===== config.mk =====
export PLATFORM = ihp-sg13g2
export DESIGN_NAME = reg_bank_88
export DESIGN_NICKNAME = d
export VERILOG_FILES = /design/src/rtl/eclair_pkg.sv /design/src/rtl/reg_bank_88_inc_dec_16.sv /design/src/rtl/reg_bank_88.sv
export SDC_FILE = /design/constraint.sdc
export NUM_CORES = 1
export LEC_CHECK = 0
export ABC_AREA = 0
export BUFFER_PORTS_ARGS = -buffer_cell sg13g2_buf_2
export CAP_MARGIN = 20
export CORE_AREA = 25 25 175 178
export CTS_BUF_LIST = sg13g2_buf_8
export CTS_CLUSTER_SIZE = 6
export DETAILED_ROUTE_END_ITERATION = 6
export DIE_AREA = 0 0 200 203
export GPL_ROUTABILITY_DRIVEN = 0
export PLACE_DENSITY = 0.57
export SKIP_CTS_REPAIR_TIMING = 1
export SLEW_MARGIN = 15
export SYNTH_ARGS = -nofsm -noshare
export SYNTH_HDL_FRONTEND = slang
export SYNTH_SLANG_ARGS = --single-unit

===== constraint.sdc =====
create_clock -name clk -period 2.1 [get_ports clk]
set_clock_uncertainty 0.2 [all_clocks]
set_input_delay 0.42 -clock clk [delete_from_list [all_inputs] [get_ports clk]]
set_output_delay 0.42 -clock clk [all_outputs]
set_load 0.005 [all_outputs]

===== src/rtl/eclair_pkg.sv =====
// Shared encodings for the register bank: op codes, register indices, data width.
// Pure declarations; no timing or flow-control behaviour lives here.
package eclair_pkg;

  localparam int DATA_W = 8;

  typedef enum logic [1:0] {
    OP_NOP  = 2'b00,
    OP_LOAD = 2'b01,
    OP_INC  = 2'b10,
    OP_DEC  = 2'b11
  } op_e;

  localparam logic [2:0] REG_A = 3'd0;
  localparam logic [2:0] REG_B = 3'd1;
  localparam logic [2:0] REG_C = 3'd2;
  localparam logic [2:0] REG_D = 3'd3;
  localparam logic [2:0] REG_E = 3'd4;
  localparam logic [2:0] REG_F = 3'd5;
  localparam logic [2:0] REG_G = 3'd6;
  localparam logic [2:0] REG_H = 3'd7;

endpackage


===== src/rtl/reg_bank_88_inc_dec_16.sv =====
// Combinational +/-1 on an 8-bit byte or a 16-bit pair, with carry/borrow and zero.
// Zero latency, no flow control; high byte passes through untouched in byte mode.
module inc_dec_16 (
  input  logic [15:0] operand,
  input  logic        dec,
  input  logic        pair,
  output logic [15:0] result,
  output logic        carry,
  output logic        zero
);

  logic [16:0] wide;
  logic [8:0]  narrow;

  // The extra top bit of each sum is the carry (inc) or borrow (dec).
  always_comb begin
    wide   = dec ? ({1'b0, operand} - 17'd1) : ({1'b0, operand} + 17'd1);
    narrow = dec ? ({1'b0, operand[7:0]} - 9'd1) : ({1'b0, operand[7:0]} + 9'd1);
    result = {operand[15:8], narrow[7:0]};
    carry  = narrow[8];
    zero   = (narrow[7:0] == 8'd0);
    if (pair) begin
      result = wide[15:0];
      carry  = wide[16];
      zero   = (wide[15:0] == 16'd0);
    end
  end

endmodule


===== src/rtl/reg_bank_88.sv =====
// Eight 8-bit registers with one load/inc/dec port (byte or even/odd pair), flags and done pulse.
// Op sampled on edge N, results visible after edge N; accepts one op every cycle, never stalls.
module reg_bank_88
  import eclair_pkg::*;
#(
  parameter logic [DATA_W-1:0] RESET_VAL    = 8'h00,
  parameter bit                FLAG_ON_LOAD = 1'b0
) (
  input  logic              clk,
  input  logic              reset,
  input  logic [1:0]        op,
  input  logic [2:0]        wsel,
  input  logic              pair,
  input  logic [DATA_W-1:0] din,
  output logic [DATA_W-1:0] a,
  output logic [DATA_W-1:0] b,
  output logic [DATA_W-1:0] c,
  output logic [DATA_W-1:0] d,
  output logic [DATA_W-1:0] e,
  output logic [DATA_W-1:0] f,
  output logic [DATA_W-1:0] g,
  output logic [DATA_W-1:0] h,
  output logic              zero,
  output logic              carry,
  output logic              done
);

  logic [DATA_W-1:0] regs [8];
  op_e               opc;
  logic [2:0]        lo_idx;
  logic [2:0]        hi_idx;
  logic [15:0]       operand;
  logic [15:0]       res;
  logic              res_carry;
  logic              res_zero;

  assign opc = op_e'(op);

  // In byte mode the low index is the target itself, so one write path serves both modes.
  assign lo_idx  = pair ? {wsel[2:1], 1'b0} : wsel;
  assign hi_idx  = {wsel[2:1], 1'b1};
  assign operand = {regs[hi_idx], regs[lo_idx]};

  inc_dec_16 u_inc_dec (
    .operand (operand),
    .dec     (opc == OP_DEC),
    .pair    (pair),
    .result  (res),
    .carry   (res_carry),
    .zero    (res_zero)
  );

  always_ff @(posedge clk) begin
    if (reset) begin
      for (int i = 0; i < 8; i++) regs[i] <= RESET_VAL;
      zero  <= 1'b0;
      carry <= 1'b0;
      done  <= 1'b0;
    end else begin
      done <= (opc != OP_NOP);
      case (opc)
        OP_LOAD: begin
          regs[wsel] <= din;
          if (FLAG_ON_LOAD) begin
            zero  <= (din == '0);
            carry <= 1'b0;
          end
        end
        OP_INC, OP_DEC: begin
          regs[lo_idx] <= res[7:0];
          if (pair) regs[hi_idx] <= res[15:8];
          zero  <= res_zero;
          carry <= res_carry;
        end
        default: ;
      endcase
    end
  end

  assign a = regs[REG_A];
  assign b = regs[REG_B];
  assign c = regs[REG_C];
  assign d = regs[REG_D];
  assign e = regs[REG_E];
  assign f = regs[REG_F];
  assign g = regs[REG_G];
  assign h = regs[REG_H];

endmodule


==> flow_summary.json, run 1 <==
{
  "run_status": "complete, but fails checks",
  "violations": "max-fanout violations, negative setup slack",
  "synth_area_per_cell_um2": 17.03,
  "finalCritPeriodShare": 1.065,
  "drt_wl_total_um": 23780,
  "critPathRequiredTime_ns": 1.99,
  "clockBufferDepth": 2,
  "tightest_slew_ns": 0.4929,
  "crit_chain": "buf_16 -> buf_16 -> buf_8 -> mux2_1 -> mux4_1 -> nor4_2 -> buf_1 -> buf_1 -> nand4_1 -> o21ai_1 -> nand2_1 -> xor2_1 -> buf_2 -> o21ai_1",
  "metal4_length_um": 1241,
  "dr_total_vias": 4787,
  "overflow": 0,
  "synthCells": 490,
  "tap_cells": 0,
  "rows": 40,
  "dpl.hpwl_um": 19040,
  "htree_levels": 4,
  "rsz0062_at_grt": "true",
  "ant_nets": 0,
  "dieArea_um2": 40600,
  "hold_viol_final": 0,
  "viasPerCell": 6.067,
  "final_cell_mix": "118 x buf_1, 105 x buf_2, 71 x o21ai_1, 67 x dfrbpq_1, 67 x tiehi",
  "drv_fanout": 1,
  "ios": 83,
  "grt_pass1_vias": 4641,
  "r2r_slack_ns": 0,
  "synth_top_cell_by_area": "dfrbpq_1",
  "grt_pass1_wl_um": 34370,
  "core_area_um2": 22570,
  "syn_area_um2": 8343,
  "max-slew-margin-rel": 0.8034,
  "grtUsageTotal": 0.07716,
  "power.density_nw_per_um2": 299.5,
  "crit_type": "in2reg",
  "worstHoldPathCells": 2,
  "wire_per_inst_um": 30.14,
  "synth_top_area_frac": 0.3935,
  "final_core_util": 0.4964,
  "nets": 794,
  "grt_max_degree": 17,
  "fin_crit_ns": 2.236,
  "yosys_warnings": 1,
  "ys_seq_elements": 67,
  "area_delta_synth_final_pct": 34.30,
  "slew_viol_final": 0,
  "drt_first_iter_violations": 365,
  "dieWidth_um": 200,
  "max_cap_violations": 0,
  "path_clk_slew_ns": 0.03,
  "vdd_drop_max_mv": 10.43,
  "finalSetupViolCount": 50,
  "ctsRootBufferMaster": "buf_8",
  "ys_seq_area_frac": 0.3935,
  "hp-start": "regs[6][7]$_SDFFCE_PN0P_",
  "whs_endpoint": "regs[6][7]$_SDFFCE_PN0P_",
  "crit_path_start_kind": "primary input",
  "drt-metal2-wl_um": 12310,
  "worst_ep_arrival_time_ns": 2.13,
  "post-route-drc-count": 0,
  "dr.pass1.iters": 5,
  "cp-end-kind": "register",
  "crit_slowest_cell": "mux4_1",
  "clock-sinks": 67,
  "io_buffer_count": 82,
  "initial_core_util": 0.3696,
  "yosys-top-cells-area": "dfrbpq_1 39%, mux2_1 10%, o21ai_1 7.7%",
  "rr_startpoint": "regs[7][2]$_DFFE_PP_",
  "cts_buffers": 17,
  "crit_fanout": 7,
  "drive_above_1_share": 0.2066,
  "cts_tree": "built",
  "final_common_cell": "buf_1",
  "fmax_ghz": 0.4472,
  "fp.dieH_um": 203,
  "slowest_delay_ns": 0.24,
  "leakagePower_nw": 767.9,
  "whs_ns": 0.1133,
  "hp-class": "reg2reg",
  "grt_antenna_before_repair": 0,
  "ys_types": 37,
  "wl_metal3_um": 10080,
  "dp_worst_setup_slack_ns": -0.5252,
  "fin_ws_ns": -0.1363,
  "r2r-end": "regs[1][2]$_DFFE_PP_",
  "clock_latency_ns": 0.24,
  "power_mw": 3.356,
  "diodes": 0,
  "r2r_cells": 11,
  "final.fill_count": 1360
}
how the worst max path moves through the flow:
stage          depth (start not counted)              endpoint  startpoint
2_1_floorplan                         11     zero$_SDFFE_PP0P_     wsel[1]
3_3_place_gp                          11  regs[7][2]$_DFFE_PP_     wsel[1]
4_1_cts                               11  regs[7][2]$_DFFE_PP_     wsel[1]
5_1_grt                               13     zero$_SDFFE_PP0P_     wsel[1]
6_report                              14  regs[1][1]$_DFFE_PP_     wsel[1]
3_5_place_dp                          11  regs[7][2]$_DFFE_PP_     wsel[1]
cells in the mapped netlist:
| cell type | instances |
|---|---|
| mux4_1 | 15 |
| nor4_1 | 2 |
| buf_16 | 2 |
| buf_4 | 4 |
| or3_1 | 2 |
| nand4_1 | 3 |
| nand2b_1 | 16 |
| mux2_1 | 48 |
| nand3_1 | 17 |
| and4_1 | 3 |
| tiehi | 1 |
| and2_1 | 8 |
| nor4_2 | 3 |
| xor2_1 | 10 |
| nor2_1 | 26 |
| nor2_2 | 1 |
| dfrbpq_1 | 67 |
| buf_2 | 7 |
| nand2_1 | 24 |
| nor2b_1 | 16 |
| nand3b_1 | 21 |
| a21o_1 | 5 |
| nand2_2 | 1 |
| inv_2 | 1 |
| a22oi_1 | 37 |
| nor3_1 | 8 |
| buf_1 | 24 |
| or4_1 | 2 |
| buf_8 | 4 |
| xnor2_1 | 10 |
| or2_1 | 2 |
| a21oi_1 | 16 |
| and3_1 | 2 |
| a221oi_1 | 1 |
| o21ai_1 | 71 |
| inv_1 | 9 |
| inv_4 | 1 |
critical path, delay by kind of cell:
family,cells,cell delay (ns)
buf+inv,6,0.52
mux,2,0.42
compound gates,2,0.27
simple gates,3,0.39
xor+xnor,1,0.11
logic make-up (layout without fill, tap and decap cells):
logic type	count (synthesis)	in the layout	synth area share
and+or+nand+nor	157	157	0.1801
AOI/OAI and AO/OA	130	130	0.1521
DFF	67	67	0.3935
muxes	63	63	0.1729
buffers and inverters	52	285	0.06569
xor gates and xnor gates	20	20	0.03480
other	1	67	0.0008701
state kept, by name (all words and copies together), names as in the netlist:
register,count
zero,1
done,1
carry,1
regs,64
report_power, final:
| group | switching [mW] | internal [mW] |
|---|---|---|
| Combinational | 0.277 | 0.266 |
| Clock | 0.388 | 0.607 |
| Sequential | 0.0291 | 1.79 |
| Total | 0.693 | 2.66 |
per-stage QoR:
| stage | std cells | area (µm²) | setup TNS, ns |
|---|---|---|---|
| 4_1_cts | 769 | 10860 | -7.781 |
| 3_3_place_gp | 739 | 10390 | -20.65 |
| 5_1_grt | 789 | 11200 | -7.471 |
| 3_5_place_dp | 739 | 10390 | -22.68 |
| 6_report | 789 | 11200 | -4.422 |
| 2_1_floorplan | 556 | 8912 | -1.415 |
layout make-up:
type                            instances  area (µm²)  share of cell area
Clock buffer                           17       401.0             0.03579
Clock inverter                         13       70.76            0.006316
Inverter                               11       72.58            0.006478
Multi-Input combinational cell        370        4570              0.4079
Sequential cell                        67        3282              0.2930
Tie cell                               67       486.3             0.04340
Timing Repair Buffer                  244        2321              0.2071
per-layer routing:
| layer | vias to the layer above | global-route usage | share of wire |
|---|---|---|---|
| Metal1 | 2377 | - | - |
| Metal5 | - | 0 | 0.0063 |
| Metal2 | 2203 | 0.1903 | 0.52 |
| Metal4 | 13 | 0.001723 | 0.052 |
| Metal3 | 194 | 0.1232 | 0.42 |
No activity file was read; power rests on OpenSTA's default activity.
==> inputs of run 2 (changes only) <==
--- a/config.mk
+++ b/config.mk
@@ -14,7 +14,7 @@
 export DETAILED_ROUTE_END_ITERATION = 6
 export DIE_AREA = 0 0 200 203
 export GPL_ROUTABILITY_DRIVEN = 0
-export PLACE_DENSITY = 0.57
+export PLACE_DENSITY = 0.55
 export SKIP_CTS_REPAIR_TIMING = 1
 export SLEW_MARGIN = 15
 export SYNTH_ARGS = -nofsm -noshare
==> constraint.sdc (replaced) <==
create_clock -name clk -period 2.6 [get_ports clk]
set_clock_uncertainty 0.2 [all_clocks]
set_input_delay 0.52 -clock clk [delete_from_list [all_inputs] [get_ports clk]]
set_output_delay 0.52 -clock clk [all_outputs]
set_load 0.005 [all_outputs]
==> flow_summary.json, run 2 (same netlist as run 1, synthesis figures left out) <==
{
  "power_frac_clock": 0.304,
  "crit_path_start_kind": "primary input",
  "hp-start": "regs[6][7]$_SDFFCE_PN0P_",
  "htree_levels": 4,
  "finalSetupViolCount": 0,
  "grt_max_degree": 17,
  "io_buffer_count": 82,
  "dr.pass1.iters": 5,
  "violations": "max-fanout violations",
  "p_int_mw": 2.114,
  "area_delta_synth_final_pct": 25.42,
  "wl_metal3_um": 10790,
  "clock-sinks": 67,
  "fmax_ghz": 0.3976,
  "leakagePower_nw": 810.3,
  "grt_pass1_wl_um": 34750,
  "diodes": 0,
  "worst_ep_arrival_time_ns": 2.41,
  "dp_worst_setup_slack_ns": -0.1705,
  "clock_latency_ns": 0.23,
  "fin_ws_ns": 0.08509,
  "finalCritPeriodShare": 0.9673,
  "hp-class": "reg2reg",
  "worstHoldPathCells": 2,
  "r2r-end": "zero$_SDFFE_PP0P_",
  "dp_cells": 692,
  "p_comb_frac": 0.145,
  "drv_fanout": 1,
  "final_common_cell": "buf_2",
  "rows": 40,
  "seq_power_share": 0.550,
  "cp-end-kind": "register",
  "nets": 730,
  "fin_crit_ns": 2.515,
  "p_sw_frac": 0.2084,
  "cts_tree": "built",
  "drt-metal2-wl_um": 12000,
  "metal4_length_um": 952,
  "dpl.hpwl_um": 18840,
  "max-slew-margin-rel": 0.7654,
  "critPathRequiredTime_ns": 2.49,
  "wire_per_inst_um": 32.74,
  "viasPerCell": 6.312,
  "crit_type": "in2reg",
  "whs_ns": 0.1156,
  "drt_wl_total_um": 23740,
  "regMostFlops": "regs",
  "switching_power_uw": 556.7,
  "tap_cells": 0,
  "cts_buffers": 17,
  "r2r_slack_ns": 0.48,
  "dr_total_vias": 4576,
  "grt_antenna_before_repair": 0,
  "grtUsageTotal": 0.07853,
  "run_status": "complete, but fails checks",
  "largest_reg_flops": 64,
  "hold_viol_final": 0,
  "max_cap_violations": 0,
  "dieArea_um2": 40600,
  "startpoint": "wsel[1]",
  "ios": 83,
  "post-route-drc-count": 0,
  "drt_first_iter_violations": 281,
  "r2r_cells": 11,
  "whs_endpoint": "regs[6][7]$_SDFFCE_PN0P_",
  "ctsRootBufferMaster": "buf_8",
  "overflow": 0,
  "rr_startpoint": "regs[5][1]$_DFFE_PP_",
  "slew_viol_final": 0,
  "grt_pass1_vias": 4580,
  "fin_area_um2": 10460,
  "power_mw": 2.672,
  "initial_core_util": 0.3696,
  "tightest_slew_ns": 0.5883,
  "path_clk_slew_ns": 0.03,
  "core_area_um2": 22570,
  "dieWidth_um": 200,
  "clockBufferDepth": 2,
  "crit_fanout": 8,
  "final_cell_mix": "96 x buf_2, 71 x o21ai_1, 71 x buf_1, 67 x dfrbpq_1, 67 x tiehi",
  "placed_area_um2": 9957,
  "final_cell_count_no_fill": 725,
  "final_core_util": 0.4636,
  "vdd_drop_max_mv": 2.905,
  "ant_nets": 0,
  "final.fill_count": 1371,
  "drive_above_1_share": 0.1862,
  "fp.dieH_um": 203,
  "power.density_nw_per_um2": 255.3,
  "setup-tns-final_ns": 0
}
## run 2: cell count changes in the layout (fill, tap and decap cells not counted), moves of 3 or more
cell | previous run | this run
a21oi_1 | 12 | 15
a21oi_2 | 4 | 1
buf_1 | 118 | 71
buf_2 | 105 | 96
buf_4 | 3 | 6
buf_8 | 33 | 24
## run 2: worst max path at each step
stage                           endpoint  slack (ns)  depth (start not counted)
floorplan              zero$_SDFFE_PP0P_        0.29                         11
global placement    regs[7][4]$_DFFE_PP_       -0.14                         11
detailed placement  regs[7][4]$_DFFE_PP_       -0.17                         11
CTS                 regs[7][4]$_DFFE_PP_        0.08                         11
global route           zero$_SDFFE_PP0P_       -0.02                         14
finish                 zero$_SDFFE_PP0P_        0.09                         14
## run 2: routing by layer
metal	vias up	share of wire	global-route usage
Metal5	-	0	0
Metal4	0	0.040	0.0009692
Metal3	173	0.45	0.1295
Metal2	2150	0.51	0.1892
Metal1	2253	-	-
## run 2: power by group through the flow
stage	Combinational [mW]	Clock [mW]	Sequential [mW]
2_1_floorplan	0.248	0	1.47
3_3_place_gp	0.383	0	1.48
3_5_place_dp	0.382	0	1.48
4_1_cts	0.383	0.837	1.47
5_1_grt	0.421	0.878	1.47
6_report	0.388	0.813	1.47
## run 2: area by class of cell
class	instances	area, µm²	area share
repair buffers	180	1638	0.1566
inverters	11	67.13	0.006416
clock inverters	13	70.76	0.006763
flip-flops and latches	67	3282	0.3137
tie cells	67	486.3	0.04647
clock buffers	17	401.0	0.03832
multi-input cells	370	4518	0.4318
## run 2: critical path, stage by stage
cell,delay (ns)
buf_2,0.13
buf_8,0.11
buf_2,0.09
mux4_1,0.24
a21oi_1,0.11
buf_1,0.09
a221oi_1,0.16
buf_1,0.14
nand3_1,0.20
o21ai_1,0.15
a22oi_1,0.08
a22oi_1,0.10
nand4_1,0.15
o21ai_1,0.12
==> inputs of run 3 (changes only) <==
==> constraint.sdc (replaced) <==
create_clock -name clk -period 2.4 [get_ports clk]
set_clock_uncertainty 0.2 [all_clocks]
set_input_delay 0.48 -clock clk [delete_from_list [all_inputs] [get_ports clk]]
set_output_delay 0.48 -clock clk [all_outputs]
set_load 0.005 [all_outputs]
==> flow_summary.json, run 3 (same netlist as run 1, synthesis figures left out) <==
{
  "max-slew-margin-rel": 0.7658,
  "clockBufferDepth": 2,
  "largest_reg_flops": 64,
  "htree_levels": 4,
  "dieArea_um2": 40600,
  "tap_cells": 0,
  "rsz0062_at_grt": "false",
  "dp_cells": 708,
  "fin_area_um2": 10760,
  "ios": 83,
  "clock-sinks": 67,
  "io_buffer_count": 82,
  "cts_tree": "built",
  "worst_ep_arrival_time_ns": 2.21,
  "drive_above_1_share": 0.1898,
  "ctsRootBufferMaster": "buf_8",
  "final_cell_count_no_fill": 748,
  "hp-class": "reg2reg",
  "multi_input_area_um2": 4534,
  "slew_viol_final": 0,
  "drt_wl_total_um": 24430,
  "crit_type": "in2reg",
  "dieWidth_um": 200,
  "dpl.hpwl_um": 19200,
  "ant_nets": 0,
  "viasPerCell": 6.222,
  "area_delta_synth_final_pct": 29.03,
  "fmax_ghz": 0.4297,
  "vdd_drop_max_mv": 4.326,
  "run_status": "complete, but fails checks",
  "grt_pass1_vias": 4697,
  "leakagePower_nw": 796.7,
  "finalCritPeriodShare": 0.9698,
  "grt_pass1_wl_um": 35650,
  "finalSetupViolCount": 0,
  "final_common_cell": "buf_2",
  "grt_antenna_before_repair": 0,
  "placed_area_um2": 10080,
  "final_cell_mix": "99 x buf_2, 89 x buf_1, 71 x o21ai_1, 67 x dfrbpq_1, 67 x tiehi",
  "cp-end-kind": "register",
  "hold_viol_final": 0,
  "drt_first_iter_violations": 272,
  "core_area_um2": 22570,
  "overflow": 0,
  "dr.pass1.iters": 5,
  "drv_fanout": 1,
  "final.fill_count": 1345,
  "tightest_slew_ns": 0.5873,
  "wl_metal3_um": 10900,
  "path_clk_slew_ns": 0.03,
  "fin_crit_ns": 2.327,
  "final_core_util": 0.4769,
  "regMostFlops": "regs",
  "violations": "max-fanout violations",
  "crit_fanout": 7,
  "grtUsageTotal": 0.08030,
  "drt-metal2-wl_um": 12250,
  "dr_total_vias": 4654,
  "power.density_nw_per_um2": 270.9,
  "rows": 40,
  "metal4_length_um": 1262,
  "initial_core_util": 0.3696,
  "regArea_um2": 3282,
  "crit_slowest_cell": "mux4_1",
  "setup-tns-final_ns": 0,
  "clock_latency_ns": 0.23,
  "max_cap_violations": 0,
  "whs_ns": 0.1123,
  "crit_path_start_kind": "primary input",
  "nets": 753,
  "critPathRequiredTime_ns": 2.29,
  "slowest_delay_ns": 0.27,
  "crit_chain": "buf_8 -> buf_8 -> mux2_1 -> mux4_1 -> nor4_2 -> nand4_1 -> o21ai_1 -> nand2_1 -> xor2_1 -> buf_2 -> o21ai_1",
  "grt_max_degree": 17,
  "diodes": 0,
  "wire_per_inst_um": 32.65,
  "fp.dieH_um": 203,
  "post-route-drc-count": 0,
  "cts_buffers": 17
}
-- run 3: per-stage QoR --
step                power (mW)  worst slack (ns)
finish                   2.917           0.07257
detailed placement       2.029           -0.2961
floorplan                1.864            0.1279
global route             3.025          0.005704
CTS                      2.917          -0.04454
global placement         2.027           -0.2678
-- run 3: path summary, 6_finish.rpt --
check,start,endpoint,slack (ns),cells past startpoint
hold reg to reg,regs[2][3]$_SDFFCE_PN0P_,regs[2][3]$_SDFFCE_PN0P_,0.11,2
hold / removal,regs[2][3]$_SDFFCE_PN0P_,regs[2][3]$_SDFFCE_PN0P_,0.11,2
setup reg to reg,regs[4][5]$_SDFFCE_PN0P_,zero$_SDFFE_PP0P_,0.31,10
setup / recovery,wsel[1],regs[5][1]$_DFFE_PP_,0.07,11
-- run 3: area by class of cell --
type                            count  area share
Clock buffer                       17     0.03725
Sequential cell                    67      0.3049
Multi-Input combinational cell    370      0.4212
Tie cell                           67     0.04517
Timing Repair Buffer              203      0.1787
Clock inverter                     13    0.006573
Inverter                           11    0.006236
-- run 3: critical path, delay by kind of cell --
family | cells | cell delay (ns)
simple gates | 3 | 0.55
mux | 2 | 0.43
compound gates | 2 | 0.31
buf+inv | 3 | 0.29
xor+xnor | 1 | 0.14
-- run 3: layer usage --
metal,vias to the layer above,GRT usage,part of all wire
Metal1,2298,-,-
Metal5,-,0,0.00049
Metal2,2184,0.1914,0.50
Metal3,166,0.1299,0.45
Metal4,6,0.006354,0.052
-- run 3: report_power, final --
group / internal (mW) / switching (mW)
Clock: 0.531 / 0.347
Sequential: 1.56 / 0.0275
Combinational: 0.209 / 0.236
Total: 2.31 / 0.610
